### config.mk
export PLATFORM = ihp-sg13g2
export DESIGN_NAME = ws2812_apb_ctrl_flat
export DESIGN_NICKNAME = d
export VERILOG_FILES = /design/src/rtl/ws2812_pkg.sv /design/src/rtl/ws2812_apb_ctrl_if.sv /design/src/rtl/ws2812_serializer.sv /design/src/rtl/ws2812_apb_ctrl.sv /design/src/flat_wrapper.sv
export SDC_FILE = /design/constraint.sdc
export NUM_CORES = 1
export LEC_CHECK = 0
export BUFFER_PORTS_ARGS = -buffer_cell sg13g2_buf_2
export CORE_ASPECT_RATIO = 0.9
export CORE_MARGIN = 30
export CORE_UTILIZATION = 60
export DETAILED_ROUTE_END_ITERATION = 8
export PLACE_DENSITY_LB_ADDON = 0.08
export SYNTH_ARGS = -nofsm -noshare
export SYNTH_HDL_FRONTEND = slang
export SYNTH_SLANG_ARGS = --single-unit
### constraint.sdc
create_clock -name clk_i -period 3.17 [get_ports clk_i]
set_clock_uncertainty 0.15 [all_clocks]
set_input_delay 0 -clock clk_i [delete_from_list [all_inputs] [get_ports clk_i]]
set_output_delay 0 -clock clk_i [all_outputs]
set_load 0.02 [all_outputs]
### src/rtl/ws2812_pkg.sv
// Shared register map, control/status bit positions and serializer state
// encoding for the WS2812 APB LED controller.
package ws2812_pkg;

    localparam logic [7:0] REG_CTRL   = 8'h00;
    localparam logic [7:0] REG_STATUS = 8'h04;
    localparam logic [7:0] REG_COUNT  = 8'h08;
    localparam logic [7:0] REG_PIXEL  = 8'h10;

    localparam int CTRL_START_BIT  = 0;
    localparam int STATUS_BUSY_BIT = 0;

    typedef enum logic [2:0] {
        ST_IDLE  = 3'd0,
        ST_LOAD  = 3'd1,
        ST_HIGH  = 3'd2,
        ST_LOW   = 3'd3,
        ST_LATCH = 3'd4
    } ser_state_t;

endpackage

### src/rtl/ws2812_apb_ctrl_if.sv
// APB slave bus bundle for the WS2812 controller; clock and reset stay outside.
// Handshake: an access is psel&penable; the slave answers with pready high for
// exactly one cycle (one wait state), with prdata/pslverr valid in that cycle.
interface ws2812_apb_ctrl_if;

    logic        apb_psel_i;
    logic        apb_penable_i;
    logic        apb_pwrite_i;
    logic [7:0]  apb_paddr_i;
    logic [31:0] apb_pwdata_i;
    logic [31:0] apb_prdata_o;
    logic        apb_pready_o;
    logic        apb_pslverr_o;

    modport slave (
        input  apb_psel_i, apb_penable_i, apb_pwrite_i, apb_paddr_i, apb_pwdata_i,
        output apb_prdata_o, apb_pready_o, apb_pslverr_o
    );

    modport master (
        output apb_psel_i, apb_penable_i, apb_pwrite_i, apb_paddr_i, apb_pwdata_i,
        input  apb_prdata_o, apb_pready_o, apb_pslverr_o
    );

endinterface

### src/rtl/ws2812_serializer.sv
// WS2812 bit serializer: fetches pixels from the buffer, shifts GRB out MSB
// first as timed high/low pulses, then holds the line low for the latch time.
module ws2812_serializer
    import ws2812_pkg::*;
#(
    parameter int T0H_CYC  = 35,
    parameter int T1H_CYC  = 70,
    parameter int TBIT_CYC = 125,
    parameter int TRST_CYC = 3000
) (
    input  logic        clk_i,
    input  logic        resetn_i,
    input  logic        start_i,
    input  logic [5:0]  count_i,
    input  logic [23:0] pixel_i,
    output logic [5:0]  pix_idx_o,
    output logic        led_ctl_o,
    output ser_state_t  state_o
);

    localparam int CYC_W = $clog2(TBIT_CYC);
    localparam int LAT_W = (TRST_CYC > 1) ? $clog2(TRST_CYC) : 1;
    localparam logic [CYC_W-1:0] CYC_LAST = CYC_W'(TBIT_CYC - 1);
    localparam logic [CYC_W-1:0] CYC_LOAD = CYC_W'(TBIT_CYC - 2);
    localparam logic [CYC_W-1:0] CYC_T0H  = CYC_W'(T0H_CYC - 1);
    localparam logic [CYC_W-1:0] CYC_T1H  = CYC_W'(T1H_CYC - 1);
    localparam logic [LAT_W-1:0] LAT_LAST = LAT_W'(TRST_CYC - 1);

    ser_state_t        state_q, state_d;
    logic [CYC_W-1:0]  cyc_q;
    logic [LAT_W-1:0]  lat_q;
    logic [4:0]        bit_q;
    logic [5:0]        pix_q;
    logic [5:0]        count_q;
    logic [23:0]       shift_q;
    logic              led_q;
    logic              high_done, bit_done, last_bit, more_pix, load_slot;

    assign high_done = shift_q[23] ? (cyc_q == CYC_T1H) : (cyc_q == CYC_T0H);
    assign bit_done  = (cyc_q == CYC_LAST);
    assign last_bit  = (bit_q == 5'd23);
    assign more_pix  = ((pix_q + 6'd1) < count_q);
    // The next pixel's LOAD cycle replaces the final low cycle of the current bit.
    assign load_slot = last_bit && more_pix && (cyc_q == CYC_LOAD);

    always_ff @(posedge clk_i or negedge resetn_i) begin
        if (!resetn_i) state_q <= ST_IDLE;
        else           state_q <= state_d;
    end

    always_comb begin
        state_d = state_q;
        case (state_q)
            ST_IDLE:  if (start_i) state_d = ST_LOAD;
            ST_LOAD:  state_d = (count_q == 6'd0) ? ST_LATCH : ST_HIGH;
            ST_HIGH:  if (high_done) state_d = load_slot ? ST_LOAD : ST_LOW;
            ST_LOW: begin
                if (load_slot)     state_d = ST_LOAD;
                else if (bit_done) state_d = last_bit ? ST_LATCH : ST_HIGH;
            end
            ST_LATCH: if (lat_q == LAT_LAST) state_d = ST_IDLE;
            default:  state_d = ST_IDLE;
        endcase
    end

    always_ff @(posedge clk_i or negedge resetn_i) begin
        if (!resetn_i) begin
            cyc_q   <= '0;
            lat_q   <= '0;
            bit_q   <= '0;
            pix_q   <= '0;
            count_q <= '0;
            shift_q <= '0;
            led_q   <= 1'b0;
        end else begin
            led_q <= (state_d == ST_HIGH);
            lat_q <= '0;
            case (state_q)
                ST_IDLE: begin
                    if (start_i) begin
                        count_q <= count_i;
                        pix_q   <= '0;
                    end
                end
                ST_LOAD: begin
                    shift_q <= pixel_i;
                    bit_q   <= '0;
                    cyc_q   <= '0;
                end
                ST_HIGH, ST_LOW: begin
                    if (state_d == ST_LOAD) pix_q <= pix_q + 6'd1;
                    if (state_q == ST_LOW && state_d == ST_HIGH) begin
                        cyc_q   <= '0;
                        bit_q   <= bit_q + 5'd1;
                        shift_q <= {shift_q[22:0], 1'b0};
                    end else if (!bit_done) begin
                        cyc_q <= cyc_q + CYC_W'(1);
                    end
                end
                ST_LATCH: if (lat_q != LAT_LAST) lat_q <= lat_q + LAT_W'(1);
                default: ;
            endcase
        end
    end

    assign pix_idx_o = pix_q;
    assign led_ctl_o = led_q;
    assign state_o   = state_q;

endmodule

### src/rtl/ws2812_apb_ctrl.sv
// WS2812 LED strip controller: APB register decode and pixel buffer, driving
// the ws2812_serializer that produces the single-wire data stream.
module ws2812_apb_ctrl
    import ws2812_pkg::*;
#(
    parameter int NUM_LEDS = 8,
    parameter int T0H_CYC  = 35,
    parameter int T1H_CYC  = 70,
    parameter int TBIT_CYC = 125,
    parameter int TRST_CYC = 3000
) (
    input  logic             clk_i,
    input  logic             resetn_i,
    ws2812_apb_ctrl_if.slave apb,
    output logic             led_ctl_o,
    output logic             debug_o
);

    localparam int         IDX_W      = (NUM_LEDS > 1) ? $clog2(NUM_LEDS) : 1;
    localparam logic [5:0] NUM_LEDS_6 = 6'(NUM_LEDS);

    logic [23:0] pix_mem [NUM_LEDS];
    logic [5:0]  count_q;
    logic        pready_q, pslverr_q;
    logic [31:0] prdata_q;
    logic        access, wr_acc, start_req, busy;
    logic        aligned, hit_ctrl, hit_status, hit_count, hit_pixel, addr_ok;
    logic [5:0]  word_idx, pix_addr_idx, ser_idx;
    logic [23:0] ser_pixel;
    logic [31:0] rd_data;
    ser_state_t  ser_state;

    // pready_q masks the second access cycle so each transfer acts only once.
    assign access    = apb.apb_psel_i & apb.apb_penable_i & ~pready_q;
    assign wr_acc    = access & apb.apb_pwrite_i;
    assign start_req = wr_acc & hit_ctrl & apb.apb_pwdata_i[CTRL_START_BIT];
    assign busy      = (ser_state != ST_IDLE);

    always_comb begin
        word_idx     = apb.apb_paddr_i[7:2];
        pix_addr_idx = word_idx - REG_PIXEL[7:2];
        aligned      = (apb.apb_paddr_i[1:0] == 2'b00);
        hit_ctrl     = aligned && (word_idx == REG_CTRL[7:2]);
        hit_status   = aligned && (word_idx == REG_STATUS[7:2]);
        hit_count    = aligned && (word_idx == REG_COUNT[7:2]);
        hit_pixel    = aligned && (word_idx >= REG_PIXEL[7:2]) && (pix_addr_idx < NUM_LEDS_6);
        addr_ok      = hit_ctrl | hit_status | hit_count | hit_pixel;
        rd_data      = '0;
        if (hit_status) rd_data[STATUS_BUSY_BIT] = busy;
        if (hit_count)  rd_data[5:0] = count_q;
        if (hit_pixel)  rd_data[23:0] = pix_mem[pix_addr_idx[IDX_W-1:0]];
    end

    always_ff @(posedge clk_i or negedge resetn_i) begin
        if (!resetn_i) begin
            pready_q  <= 1'b0;
            pslverr_q <= 1'b0;
            prdata_q  <= '0;
            count_q   <= NUM_LEDS_6;
        end else begin
            pready_q  <= access;
            pslverr_q <= access & ~addr_ok;
            prdata_q  <= (access && !apb.apb_pwrite_i) ? rd_data : '0;
            if (wr_acc && hit_count)
                count_q <= (apb.apb_pwdata_i > 32'(NUM_LEDS)) ? NUM_LEDS_6 : apb.apb_pwdata_i[5:0];
        end
    end

    always_ff @(posedge clk_i or negedge resetn_i) begin
        if (!resetn_i) begin
            for (int i = 0; i < NUM_LEDS; i++) pix_mem[i] <= '0;
        end else if (wr_acc && hit_pixel) begin
            pix_mem[pix_addr_idx[IDX_W-1:0]] <= apb.apb_pwdata_i[23:0];
        end
    end

    assign ser_pixel = (ser_idx < NUM_LEDS_6) ? pix_mem[ser_idx[IDX_W-1:0]] : '0;

    ws2812_serializer #(
        .T0H_CYC  (T0H_CYC),
        .T1H_CYC  (T1H_CYC),
        .TBIT_CYC (TBIT_CYC),
        .TRST_CYC (TRST_CYC)
    ) u_ser (
        .clk_i     (clk_i),
        .resetn_i  (resetn_i),
        .start_i   (start_req),
        .count_i   (count_q),
        .pixel_i   (ser_pixel),
        .pix_idx_o (ser_idx),
        .led_ctl_o (led_ctl_o),
        .state_o   (ser_state)
    );

    assign apb.apb_prdata_o  = prdata_q;
    assign apb.apb_pready_o  = pready_q;
    assign apb.apb_pslverr_o = pslverr_q;
    assign debug_o           = busy;

endmodule

### src/flat_wrapper.sv
// flat-port wrapper written by rule: the top's interface ports become plain ports
module ws2812_apb_ctrl_flat import ws2812_pkg::*;
#(
    parameter int NUM_LEDS = 8,
    parameter int T0H_CYC  = 35,
    parameter int T1H_CYC  = 70,
    parameter int TBIT_CYC = 125,
    parameter int TRST_CYC = 3000
)
  (clk_i, resetn_i, led_ctl_o, debug_o, apb_apb_psel_i, apb_apb_penable_i, apb_apb_pwrite_i, apb_apb_paddr_i, apb_apb_pwdata_i, apb_apb_prdata_o, apb_apb_pready_o, apb_apb_pslverr_o);
  ws2812_apb_ctrl_if apb_i ();
  input  logic clk_i;
  input  logic resetn_i;
  output logic led_ctl_o;
  output logic debug_o;
  input wire logic [$bits(apb_i.apb_psel_i)-1:0] apb_apb_psel_i;
  input wire logic [$bits(apb_i.apb_penable_i)-1:0] apb_apb_penable_i;
  input wire logic [$bits(apb_i.apb_pwrite_i)-1:0] apb_apb_pwrite_i;
  input wire logic [$bits(apb_i.apb_paddr_i)-1:0] apb_apb_paddr_i;
  input wire logic [$bits(apb_i.apb_pwdata_i)-1:0] apb_apb_pwdata_i;
  output wire logic [$bits(apb_i.apb_prdata_o)-1:0] apb_apb_prdata_o;
  output wire logic [$bits(apb_i.apb_pready_o)-1:0] apb_apb_pready_o;
  output wire logic [$bits(apb_i.apb_pslverr_o)-1:0] apb_apb_pslverr_o;
  assign apb_i.apb_psel_i = apb_apb_psel_i;
  assign apb_i.apb_penable_i = apb_apb_penable_i;
  assign apb_i.apb_pwrite_i = apb_apb_pwrite_i;
  assign apb_i.apb_paddr_i = apb_apb_paddr_i;
  assign apb_i.apb_pwdata_i = apb_apb_pwdata_i;
  assign apb_apb_prdata_o = apb_i.apb_prdata_o;
  assign apb_apb_pready_o = apb_i.apb_pready_o;
  assign apb_apb_pslverr_o = apb_i.apb_pslverr_o;
  ws2812_apb_ctrl #(.NUM_LEDS(NUM_LEDS), .T0H_CYC(T0H_CYC), .T1H_CYC(T1H_CYC), .TBIT_CYC(TBIT_CYC), .TRST_CYC(TRST_CYC)) u_core (.clk_i(clk_i), .resetn_i(resetn_i), .apb(apb_i), .led_ctl_o(led_ctl_o), .debug_o(debug_o));
endmodule
==> impl_results.md, run 1 <==
* Tot GR Track Use at a little under 9%
* Final hold vios at 0
* Nets at roughly 1400
* GPL Wtd Cong at ~0.51
* Setup TNS at 0 ns
* Postcts setup bufs at 0
* Max-fanout violation count at 0
* Bufs on Longest Clock Path at 3
* Initial antenna violation count at 0
* Fraction of final layout cells with drive strength greater than 1 at between 10% and 20%
* Crit path max-delay cell type: o21ai_1
* Sequential share of the synthesized area at 52.4%
* Filler cells at 1847
* # port buffers at a little over 70
* Sw Share at 14.5%
* Fmax at about 370 MHz
* Kind of critical path: register to register
* Slew HR at around three quarters
* # Taps at 0
* Final setup viols at 0
* Pre-Repair DR Iteration Count at 4
* Comb pwr share at roughly 3.5%
* Rows at 52
* Final Cycle Share at between 80% and 90%
* Starting DRT DRC Count at 460
* Post-DR vias/cell at slightly above 7
* Die H at around 260 microns
* Main flop type after synthesis: dfrbpq_1
* Leakage at roughly 1100 nW
* Mapped Area at ~27000 sq um
* Slew Viols, Final at 0
* Startpoint Class: register
* Worst path cell trace: nand3b_1 > dlygate4sd3_1 > nor2_2 > nand4_1 > buf_1 > and3_2 > inv_8 > a221oi_1 > o21ai_1 > buf_1 > mux2_1
* Internal power at 7.08 mW
* Switching Power at 1.20 mW
* H-tree depth at 3
* Grt ovf at 0
* Multi-input gate area at 11200 sq um
* Total CTS buffers at 45
* Clock group share of total power at a little under two fifths
* Die area at 73200 sq um
* # IOs at 81
* Ant. Diodes at 0
* WP data required at ~3.2 ns
* Crit. End Element: register
* Status: finished, final reports clean
* Final HPWL DP at ~36 mm
* CTS Sinks at 284
* Vias at 9341
* PD cells at between 200 and 300 nW/um^2
* Syn Inst Count at between 1000 and 1500
* CP most frequent cell: buf_1
* Root buf cell: buf_8
* Post-route DRC violation count at 0
* Global-route wire length before repair at 76.0 mm
* FF/Latch Area at between 10000 and 15000 sq um
* Max_cap viols at 0
* Starting Density at slightly above 60%
* CP max stage delay at about 0.45 ns
* Power, Total at between 8 and 9 mW
* RSZ-0062 raised after global routing: no
* Crit path max fanout at 8
* Peak VDD IR at 4890 uV
* Sequential share of power at between 50% and 60%
* Fin crit period at around 2.7 ns
* Netlist cell types at 39
* Mean Syn Cell Area at ~24 sq um
* Post-DRT Antenna Nets at 0
* Synthesized flop and latch total at between 200 and 300
* Slew @ Worst Pin at 0.646 ns
* WP data arrival at ~2.7 ns
* Ys Warns at 1
* Worst-Skew Late Latency at 0.31 ns
* DR WL/cell at 37.4 microns
* Routed wire length at around 49 mm
* Synthesis-to-finish area growth at 12.9%
* TritonCTS clock tree: built
* Die Wd at around 280 microns
* Worst Hold Class: input port to register
* Core Area at between 40000 and 50000 sq um
* Clock Pin Slew Worst Setup and Hold Paths at 0.03 ns
* Vias in the first global route at slightly above 10000
* Largest net degree at the start of global routing at 9
==> cell type report <==
| cell class | count | share of cell area, % |
|---|---|---|
| Clock inverter | 1 | 0.0363 |
| Inverter | 40 | 0.769 |
| Tie cell | 8 | 0.194 |
| Clock buffer | 49 | 6.76 |
| Sequential cell | 284 | 46.4 |
| Timing Repair Buffer | 273 | 8.33 |
| Multi-Input combinational cell | 667 | 37.5 |
==> synth_stat cells, types with 11 or more instances <==
master | n | area [sq um]
buf_8 | 11 | 259
nand3_1 | 26 | 236
mux4_1 | 96 | 3660
nor4_1 | 16 | 174
buf_1 | 94 | 682
nand4_1 | 11 | 120
a22oi_1 | 27 | 293
dfrbpq_1 | 284 | 13900
nand2_1 | 74 | 537
mux2_1 | 250 | 4540
o21ai_1 | 19 | 172
buf_2 | 12 | 109
nor3_1 | 14 | 127
nor2_1 | 30 | 218
inv_1 | 39 | 212
a21oi_1 | 24 | 218
==> routing by layer <==
| metal | GRT usage (%) | wire, microns | up-vias |
|---|---|---|---|
| Metal1 | - | - | 4789 |
| Metal2 | 20.3 | 25100 | 4466 |
| Metal3 | 15.2 | 23900 | 86 |
| Metal4 | 0 | 453 | 0 |
| Metal5 | 0 | 0 | - |
==> cells in the final DEF (no fill, tap or decap), drive strengths merged, types with 26 or more instances in the layout <==
master and instances:
mux4 96, inv 41, mux2 250, a22oi 27
dfrbpq 284, nor2 32, buf 281, nand3 26
nand2 74, dlygate4sd3 41
==> timing repair <==
item	in CTS	in global routing
hold endpoints to repair	217	0
hold buffers	41	0
resized for setup	0	0
==> worst max-delay path, delay by kind of cell, from the launching register on <==
family                 cells  cell delay (ns)
and+or+nand+nor            4             0.52
buffers and inverters      4             0.96
muxes                      1             0.22
AOI/OAI and AO/OA          2             0.51
DFF                        1             0.17
==> path summary, 6_finish.rpt <==
kind | start | endpoint | slack, ns | cells after the start
worst max-delay path | u_core.apb.apb_pready_o | u_core.u_ser.shift_q[2] | 0.50 | 11
worst min-delay path | apb_apb_pwdata_i[30] | u_core.count_q[3] | 0.02 | 5
worst max register to register | u_core.apb.apb_pready_o | u_core.u_ser.shift_q[2] | 0.50 | 11
worst min register to register | u_core.u_ser.lat_q[0] | u_core.u_ser.lat_q[0] | 0.15 | 1
max in group asynchronous | resetn_i | u_core.pix_mem[117] | 1.76 | 6
min in group asynchronous | resetn_i | u_core.pix_mem[177] | 0.10 | 2
==> flip-flops by register name, summed over array words and instances (netlist names) <==
register and count:
u_core.u_ser.lat_q 12, u_core.pix_mem 192, u_core.u_ser.count_q 4, u_core.u_ser.state_o 3, u_core.apb.apb_pready_o 1, u_core.u_ser.pix_idx_o 6
u_core.count_q 4, u_core.u_ser.shift_q 24, u_core.apb.apb_prdata_o 24, u_core.u_ser.cyc_q 7, u_core.u_ser.led_ctl_o 1, u_core.u_ser.bit_q 5
u_core.apb.apb_pslverr_o 1
==> logic make-up (layout without fill, tap and decap cells) <==
family,after synthesis,in the layout,synth area share (%)
and+or+nand+nor,223,223,7.44
AOI/OAI and AO/OA,85,85,3.33
xor gates and xnor gates,13,13,0.710
other,1,8,0.0273
muxes,346,346,30.8
DFF,284,284,52.4
buffers and inverters,161,363,5.27
==> stage by stage <==
step	utilization (%)	setup slack, ns	std cells	instance area, sq um	hold WS [ns]
finish	68.9	0.501	1322	30000	0.0179
global route	68.9	0.369	1322	30000	0.0207
CTS	68.9	0.558	1322	30000	0.00773
detailed placement	62.7	0.762	1231	27300	0.0394
global placement	62.7	0.823	1231	27300	0.0424
floorplan	-	1.37	1120	26600	-0.0530
==> power groups by stage <==
stage	clock network, mW	logic [mW]	registers (mW)
5_1_grt	3.22	0.308	4.91
3_5_place_dp	0	0.261	4.95
4_1_cts	3.10	0.288	4.91
3_3_place_gp	0	0.259	4.95
2_1_floorplan	0	0.152	4.94
6_report	3.09	0.289	4.91
Power figures use the tool's default switching activity.
==> inputs of run 2 (changes only) <==
--- a/config.mk
+++ b/config.mk
@@ -8,7 +8,7 @@
 export BUFFER_PORTS_ARGS = -buffer_cell sg13g2_buf_2
 export CORE_ASPECT_RATIO = 0.9
 export CORE_MARGIN = 30
-export CORE_UTILIZATION = 60
+export CORE_UTILIZATION = 55
 export DETAILED_ROUTE_END_ITERATION = 8
 export PLACE_DENSITY_LB_ADDON = 0.08
 export SYNTH_ARGS = -nofsm -noshare
==> constraint.sdc (replaced) <==
create_clock -name clk_i -period 2.14 [get_ports clk_i]
set_clock_uncertainty 0.15 [all_clocks]
set_input_delay 0 -clock clk_i [delete_from_list [all_inputs] [get_ports clk_i]]
set_output_delay 0 -clock clk_i [all_outputs]
set_load 0.02 [all_outputs]
==> impl_results.md, run 2 (same netlist as run 1, synthesis figures left out) <==
* H-tree depth at 3 (unchanged)
* Largest net degree at the start of global routing at 9 (unchanged)
* TritonCTS clock tree: built (unchanged)
* CTS Sinks at 284 (unchanged)
* RSZ-0062 raised after global routing: no (unchanged)
* Max_cap viols at 0 (unchanged)
* Tot GR Track Use at 8.34% (was 8.74%)
* Filler cells at 2188 (was 1847)
* Worst Min Path Start: apb_apb_pwdata_i[26] (was apb_apb_pwdata_i[30])
* Pre-Repair DR Iteration Count at 4 (unchanged)
* Commonest non-fill, non-tap cell in the layout: dfrbpq_1 (unchanged)
* Starting DRT DRC Count at 434 (was 460)
* Clock Pin Slew Worst Setup and Hold Paths at 0.02 ns (was 0.03 ns)
* Crit path max fanout at 8 (unchanged)
* CP max stage delay at 0.39 ns (was 0.45 ns)
* # Taps at 0 (unchanged)
* Peak VDD IR at 10200 uV (was 4890 uV)
* Slew Viols, Final at 0 (unchanged)
* Flop2flop setup slack at 0.18 ns (was 0.50 ns)
* Worst Hold Class: input port to register (unchanged)
* Worst Hold Path EP: u_core.count_q[0] (was u_core.count_q[3])
* Root buf cell: buf_8 (unchanged)
* Die area at 78300 sq um (was 73200 sq um)
* Global-route wire length before repair at 76.5 mm (was 76.0 mm)
* # port buffers at 72 (unchanged)
* Die H at 268 microns (was 260 microns)
* Total CTS buffers at 45 (unchanged)
* Fin crit period at ~2.0 ns
* Ant. Diodes at 0 (unchanged)
* GPL Wtd Cong at 0.517 (was 0.506)
* Bufs on Longest Clock Path at 3 (unchanged)
* Slew HR at 83.0% (was 74.2%)
* Worst path cell trace: dlygate4sd3_1 > buf_2 > xnor2_1 > dlygate4sd3_1 > nor2_2 > nand3b_1 > nor3_1 > buf_2 > mux2_1 (was nand3b_1 > dlygate4sd3_1 > nor2_2 > nand4_1 > buf_1 > and3_2 > inv_8 > a221oi_1 > o21ai_1 > buf_1 > mux2_1)
* # IOs at 81 (unchanged)
* Rows at 55 (was 52)
* Fmax at approximately 500 MHz
* Slew @ Worst Pin at 0.425 ns (was 0.646 ns)
* RR Startpoint: u_core.u_ser.state_o[1] (was u_core.apb.apb_pready_o)
* Kind of critical path: input port to register (was register to register)
* CP startpoint: apb_apb_paddr_i[5] (was u_core.apb.apb_pready_o)
* Final setup viols at 0 (unchanged)
* Max-fanout violation count at 0 (unchanged)
* Vias in the first global route at 10200 (about the same)
* Fraction of final layout cells with drive strength greater than 1 at 12.4% (was 10.4%)
* Crit path max-delay cell type: dlygate4sd3_1 (was o21ai_1)
* Startpoint Class: input port (was register)
* Placed Area at 27600 sq um (was 27300 sq um)
* Worst r2r path cells at 10 (was 11)
* Routed wire length at 50.0 mm (was 49.5 mm)
* Status: finished, final reports clean (unchanged)
* Vias at 9363 (was 9341)
* Most frequent cells in the layout: dfrbpq_1 (284), mux2_1 (250), buf_1 (151) (was dfrbpq_1 (284), mux2_1 (250), buf_1 (153))
* Core Area at 48100 sq um (was 43500 sq um)
* Synthesis-to-finish area growth at 13.9% (was 12.9%)
* DR WL/cell at 37.2 microns (was 37.4 microns)
* Final HPWL DP at 37.0 mm (was 36.1 mm)
* Starting Density at 55.2% (was 61.1%)
* Final hold vios at 0 (unchanged)
* Worst reg2reg path endpoint: u_core.u_ser.shift_q[10] (was u_core.u_ser.shift_q[2])
* PD cells at 406 nW/um^2 (was 276 nW/um^2)
* Setup TNS at 0 ns (unchanged)
* Grt ovf at 0 (unchanged)
* Fin area at 30200 sq um (was 30000 sq um)
* Post-DRT Antenna Nets at 0 (unchanged)
* Post-route DRC violation count at 0 (unchanged)
* Initial antenna violation count at 0 (unchanged)
* Post-DR vias/cell at 6.96 (was 7.07)
* Crit. End Element: register (unchanged)
* Die Wd at 292 microns (was 282 microns)
* Hold Crit Depth at 7 (was 5)
* Max reg flops at 192 (unchanged)
* Nets at 1387 (was 1364)
* Worst-Skew Late Latency at 0.31 ns (about the same)
* WP data arrival at 2.08 ns (was 2.70 ns)
* Final Cycle Share at between 90% and 100%
* WP data required at 2.17 ns (was 3.20 ns)
* Largest register by flop count: u_core.pix_mem (unchanged)
* Leakage at 1340 nW (was 1060 nW)
* WHS at 0.0180 ns (was 0.0179 ns)
-- run 2: cell count changes in the layout (fill, tap and decap cells not counted), sizes merged --
cell	before	now
buf	281	307
dlygate4sd3	41	38
-- run 2: metal layers --
layer   vias to the layer above  GRT usage [%]  routed length, microns
Metal1                     4836              -                       -
Metal3                       88           14.1                   23300
Metal4                        0         0.0923                     549
Metal2                     4439           19.6                   26100
Metal5                        -              0                       0
-- run 2: area by class of cell --
type                            count  area (sq um)  share of cell area [%]
Clock inverter                      1          10.9                  0.0360
Timing Repair Buffer              296          2760                    9.11
Tie cell                            8          58.1                   0.192
Clock buffer                       49          2030                    6.70
Multi-Input combinational cell    667         11300                    37.2
Inverter                           40           230                   0.762
Sequential cell                   284         13900                    46.0
-- run 2: stage by stage --
| step | power [mW] | cells | setup WS (ns) | util, % |
|---|---|---|---|---|
| floorplan | 7.55 | 1120 | 0.343 | - |
| global placement | 7.72 | 1255 | 0.252 | 57.3 |
| detailed placement | 7.72 | 1255 | 0.223 | 57.3 |
| CTS | 12.3 | 1343 | 0.0418 | 62.8 |
| global route | 12.5 | 1345 | 0.00567 | 62.9 |
| finish | 12.3 | 1345 | 0.0929 | 62.9 |
-- run 2: how the worst max path moves through the flow --
stage,end,slack (ns),cells after the start
finish,u_core.pix_mem[183],0.09,9
global route,u_core.pix_mem[183],0.006,9
CTS,u_core.count_q[2],0.04,10
detailed placement,u_core.u_ser.shift_q[15],0.22,10
global placement,u_core.u_ser.shift_q[16],0.25,8
floorplan,u_core.u_ser.shift_q[10],0.34,13
-- run 2: timing repair --
item                       4_1_cts  5_1_grt
hold buffers                    38        0
hold endpoints to repair       212        0
setup buffers                    0        2
resized for setup                0        3
setup endpoints to repair        0       16
-- run 2: worst max-delay path, delay by kind of cell --
family                 cells  cell delay (ns)
buffers and inverters      4             1.14
AND/OR/NAND/NOR            3             0.64
XOR/XNOR                   1             0.09
multiplexers               1             0.21
-- run 2: where the power goes --
part / switching, mW / internal (mW) / total, mW
Sequential: 0.0245 / 7.24 / 7.27
Clock: 1.56 / 3.02 / 4.58
Combinational: 0.208 / 0.225 / 0.433
Total: 1.79 / 10.5 / 12.3
==> inputs of run 3 (changes only) <==
--- a/config.mk
+++ b/config.mk
@@ -5,6 +5,7 @@
 export SDC_FILE = /design/constraint.sdc
 export NUM_CORES = 1
 export LEC_CHECK = 0
+export ABC_AREA = 1
 export BUFFER_PORTS_ARGS = -buffer_cell sg13g2_buf_2
 export CORE_ASPECT_RATIO = 0.9
 export CORE_MARGIN = 30
==> impl_results.md, run 3 <==
* CP max stage delay at 0.37 ns (was 0.39 ns)
* Core Area at 46800 sq um (was 48100 sq um)
* Tot GR Track Use at 9.95% (was 8.34%)
* Final hold vios at 0 (unchanged)
* Fin util at 64.7% (was 62.9%)
* # Taps at 0 (unchanged)
* Netlist cell types at 32 (was 39)
* Mean Syn Cell Area at 15.5 sq um (was 23.9 sq um)
* Fmax at 497 MHz (was 489 MHz)
* Vias in the first global route at 13000 (was 10200)
* Max reg flops at 192 (unchanged)
* DR WL/cell at 30.9 microns (was 37.2 microns)
* Max_cap viols at 0 (unchanged)
* Most numerous cell in the Yosys netlist: dfrbpq_1 (unchanged)
* Pre-Repair DR Iteration Count at 5 (was 4)
* Leakage at 1220 nW (was 1340 nW)
* Main flop type after synthesis: dfrbpq_1 (unchanged)
* Mapped Area at 26200 sq um (was 26600 sq um)
* TritonCTS clock tree: built (unchanged)
* Final setup viols at 0 (unchanged)
* CTS Sinks at 284 (unchanged)
* Filler cells at 2334 (was 2188)
* Sequential share of the synthesized area at 53.1% (was 52.4%)
* GPL Wtd Cong at 0.513 (was 0.517)
* Clock Pin Slew Worst Setup and Hold Paths at 0.03 ns (was 0.02 ns)
* Final HPWL DP at 45.4 mm (was 37.0 mm)
* Worst-Skew Late Latency at 0.31 ns (about the same)
* Slew @ Worst Pin at 0.381 ns (was 0.425 ns)
* Crit path max fanout at 8 (unchanged)
* # port buffers at 72 (unchanged)
* Place WS at 0.0652 ns (was 0.223 ns)
* WP data required at 2.15 ns (was 2.17 ns)
* Nets at 1997 (was 1387)
* Synthesis-to-finish area growth at 15.8% (was 13.9%)
* Syn Inst Count at 1688 (was 1113)
* Peak VDD IR at 9310 uV (was 10200 uV)
* Most frequent cells in the layout: dfrbpq_1 (284), o21ai_1 (235), buf_1 (219) (was dfrbpq_1 (284), mux2_1 (250), buf_1 (151))
* Crit. End Element: register (unchanged)
* Vias at 13100 (was 9363)
* Commonest non-fill, non-tap cell in the layout: dfrbpq_1 (unchanged)
* Starting DRT DRC Count at 895 (was 434)
* Ys Warns at 1 (unchanged)
* Largest net degree at the start of global routing at 9 (unchanged)
* Grt ovf at 0 (unchanged)
* # IOs at 81 (unchanged)
* Synthesized flop and latch total at 284 (unchanged)
* Rows at 54 (was 55)
* Post-synth top area share at 53.1% (was 52.4%)
* Startpoint Class: input port (unchanged)
* Bufs on Longest Clock Path at 3 (unchanged)
* Kind of critical path: input port to register (unchanged)
* Top delay family on crit path: simple AND/OR/NAND/NOR gates (was buffers and inverters)
* Ant. Diodes at 0 (unchanged)
* Post-DRT Antenna Nets at 0 (unchanged)
* Most frequent cells after synthesis: dfrbpq_1 (284), o21ai_1 (235), a21oi_1 (209) (was dfrbpq_1 (284), mux2_1 (250), mux4_1 (96))
* Routed wire length at 60.5 mm (was 50.0 mm)
* Synth area leader: dfrbpq_1 (unchanged)
* Crit path max-delay cell type: dlygate4sd3_1 (unchanged)
* H-tree depth at 3 (unchanged)
* CP most frequent cell: buf_1
* PD cells at 404 nW/um^2 (was 406 nW/um^2)
* Max-fanout violation count at 0 (unchanged)
* Die area at 77400 sq um (was 78300 sq um)
* Post-DR vias/cell at 6.72 (was 6.96)
* Root buf cell: buf_8 (unchanged)
* Global-route wire length before repair at 92.0 mm (was 76.5 mm)
* Die H at 267 microns (was 268 microns)
* Slew HR at 84.8% (was 83.0%)
* Largest register by flop count: u_core.pix_mem (unchanged)
* Slew Viols, Final at 0 (unchanged)
* Initial antenna violation count at 0 (unchanged)
* Worst path cell trace: dlygate4sd3_1 > buf_2 > nor4_2 > and3_1 > nand3_1 > nor3_1 > buf_1 > buf_1 > nand2_1 > o21ai_1 (was dlygate4sd3_1 > buf_2 > xnor2_1 > dlygate4sd3_1 > nor2_2 > nand3b_1 > nor3_1 > buf_2 > mux2_1)
* Fraction of final layout cells with drive strength greater than 1 at 8.49% (was 12.4%)
* CP bufs+invs at 4 (unchanged)
* Status: finished, final reports clean (unchanged)
* Post-route DRC violation count at 0 (unchanged)
* WP data arrival at 2.02 ns (was 2.08 ns)
* Die Wd at 290 microns (was 292 microns)
* Starting Density at 55.9% (was 55.2%)
* Setup ws final at 0.128 ns (was 0.0929 ns)
* Fin crit period at 2.01 ns (was 2.05 ns)
* Total CTS buffers at 45 (unchanged)
* Worst Hold Class: input port to register (unchanged)
* Final Cycle Share at 94.0% (was 95.7%)
* Largest cells by area after synthesis: dfrbpq_1 (53%), o21ai_1 (8.1%), a21oi_1 (7.2%), nand2_1 (5.8%), buf_1 (3.8%) (was dfrbpq_1 (52%), mux2_1 (17%), mux4_1 (14%), buf_1 (2.6%), nand2_1 (2.0%))
==> run 3: logic make-up (layout without fill, tap and decap cells) <==
group           count (synthesis)  in the layout  synth area share (%)
other cells                     1              8                0.0277
buf+inv                       323            583                  8.20
simple gates                  484            484                  14.9
mux                            35             35                  2.43
compound gates                554            554                  20.9
xor+xnor                        7              7                 0.388
flops                         284            284                  53.1
==> run 3: path summary, 6_finish.rpt <==
kind,startpoint,endpoint,slack [ns],cells after the start
worst max-delay path,apb_apb_paddr_i[6],u_core.pix_mem[6],0.13,10
worst min-delay path,apb_apb_paddr_i[4],u_core.u_ser.state_o[0],0.03,6
worst max register to register,u_core.u_ser.pix_idx_o[1],u_core.u_ser.bit_q[1],0.13,16
worst min register to register,u_core.u_ser.lat_q[0],u_core.u_ser.lat_q[0],0.13,1
max in group asynchronous,resetn_i,u_core.pix_mem[158],0.86,5
min in group asynchronous,resetn_i,u_core.apb.apb_pslverr_o,0.18,2
==> run 3: layout make-up <==
type | instances | area (sq um) | share of cell area (%)
tie cells | 8 | 58.1 | 0.191
flip-flops and latches | 284 | 13900 | 45.9
multi-input cells | 1080 | 10100 | 33.4
inverters | 172 | 938 | 3.09
clock buffers | 49 | 2030 | 6.68
clock inverters | 1 | 10.9 | 0.0359
repair buffers | 361 | 3260 | 10.7
==> run 3: what timing repair did <==
item,4_1_cts,5_1_grt
resized for setup,0,3
setup buffers,0,4
hold endpoints to repair,220,0
hold buffers,42,0
setup endpoints to repair,0,35
==> run 3: per-stage QoR <==
stage,cells,instance area [sq um],TNS (ns),power [mW],hold slack (ns)
floorplan,1695,26200,0,7.39,-0.0530
global placement,1859,27600,0,7.61,0.0548
detailed placement,1859,27600,0,7.62,0.0570
CTS,1951,30300,0,12.2,0.000762
global route,1955,30300,-0.191,12.5,0.0508
finish,1955,30300,0,12.2,0.0333
==> run 3: worst min-delay path: cells and delay by family <==
kind,cells,cell delay [ns]
simple gates,4,0.31
buf+inv,2,0.13
==> run 3: routing by layer <==
metal	wire length, microns	global-route usage, %	up-vias
Metal5	35	0	-
Metal4	2690	0.0763	2
Metal3	28700	17.1	435
Metal2	29100	23.3	6164
Metal1	-	-	6528
==> run 3: power by group <==
group          switching [mW]  internal [mW]
Clock                    1.60           3.02
Combinational           0.336          0.178
Sequential             0.0479           7.06
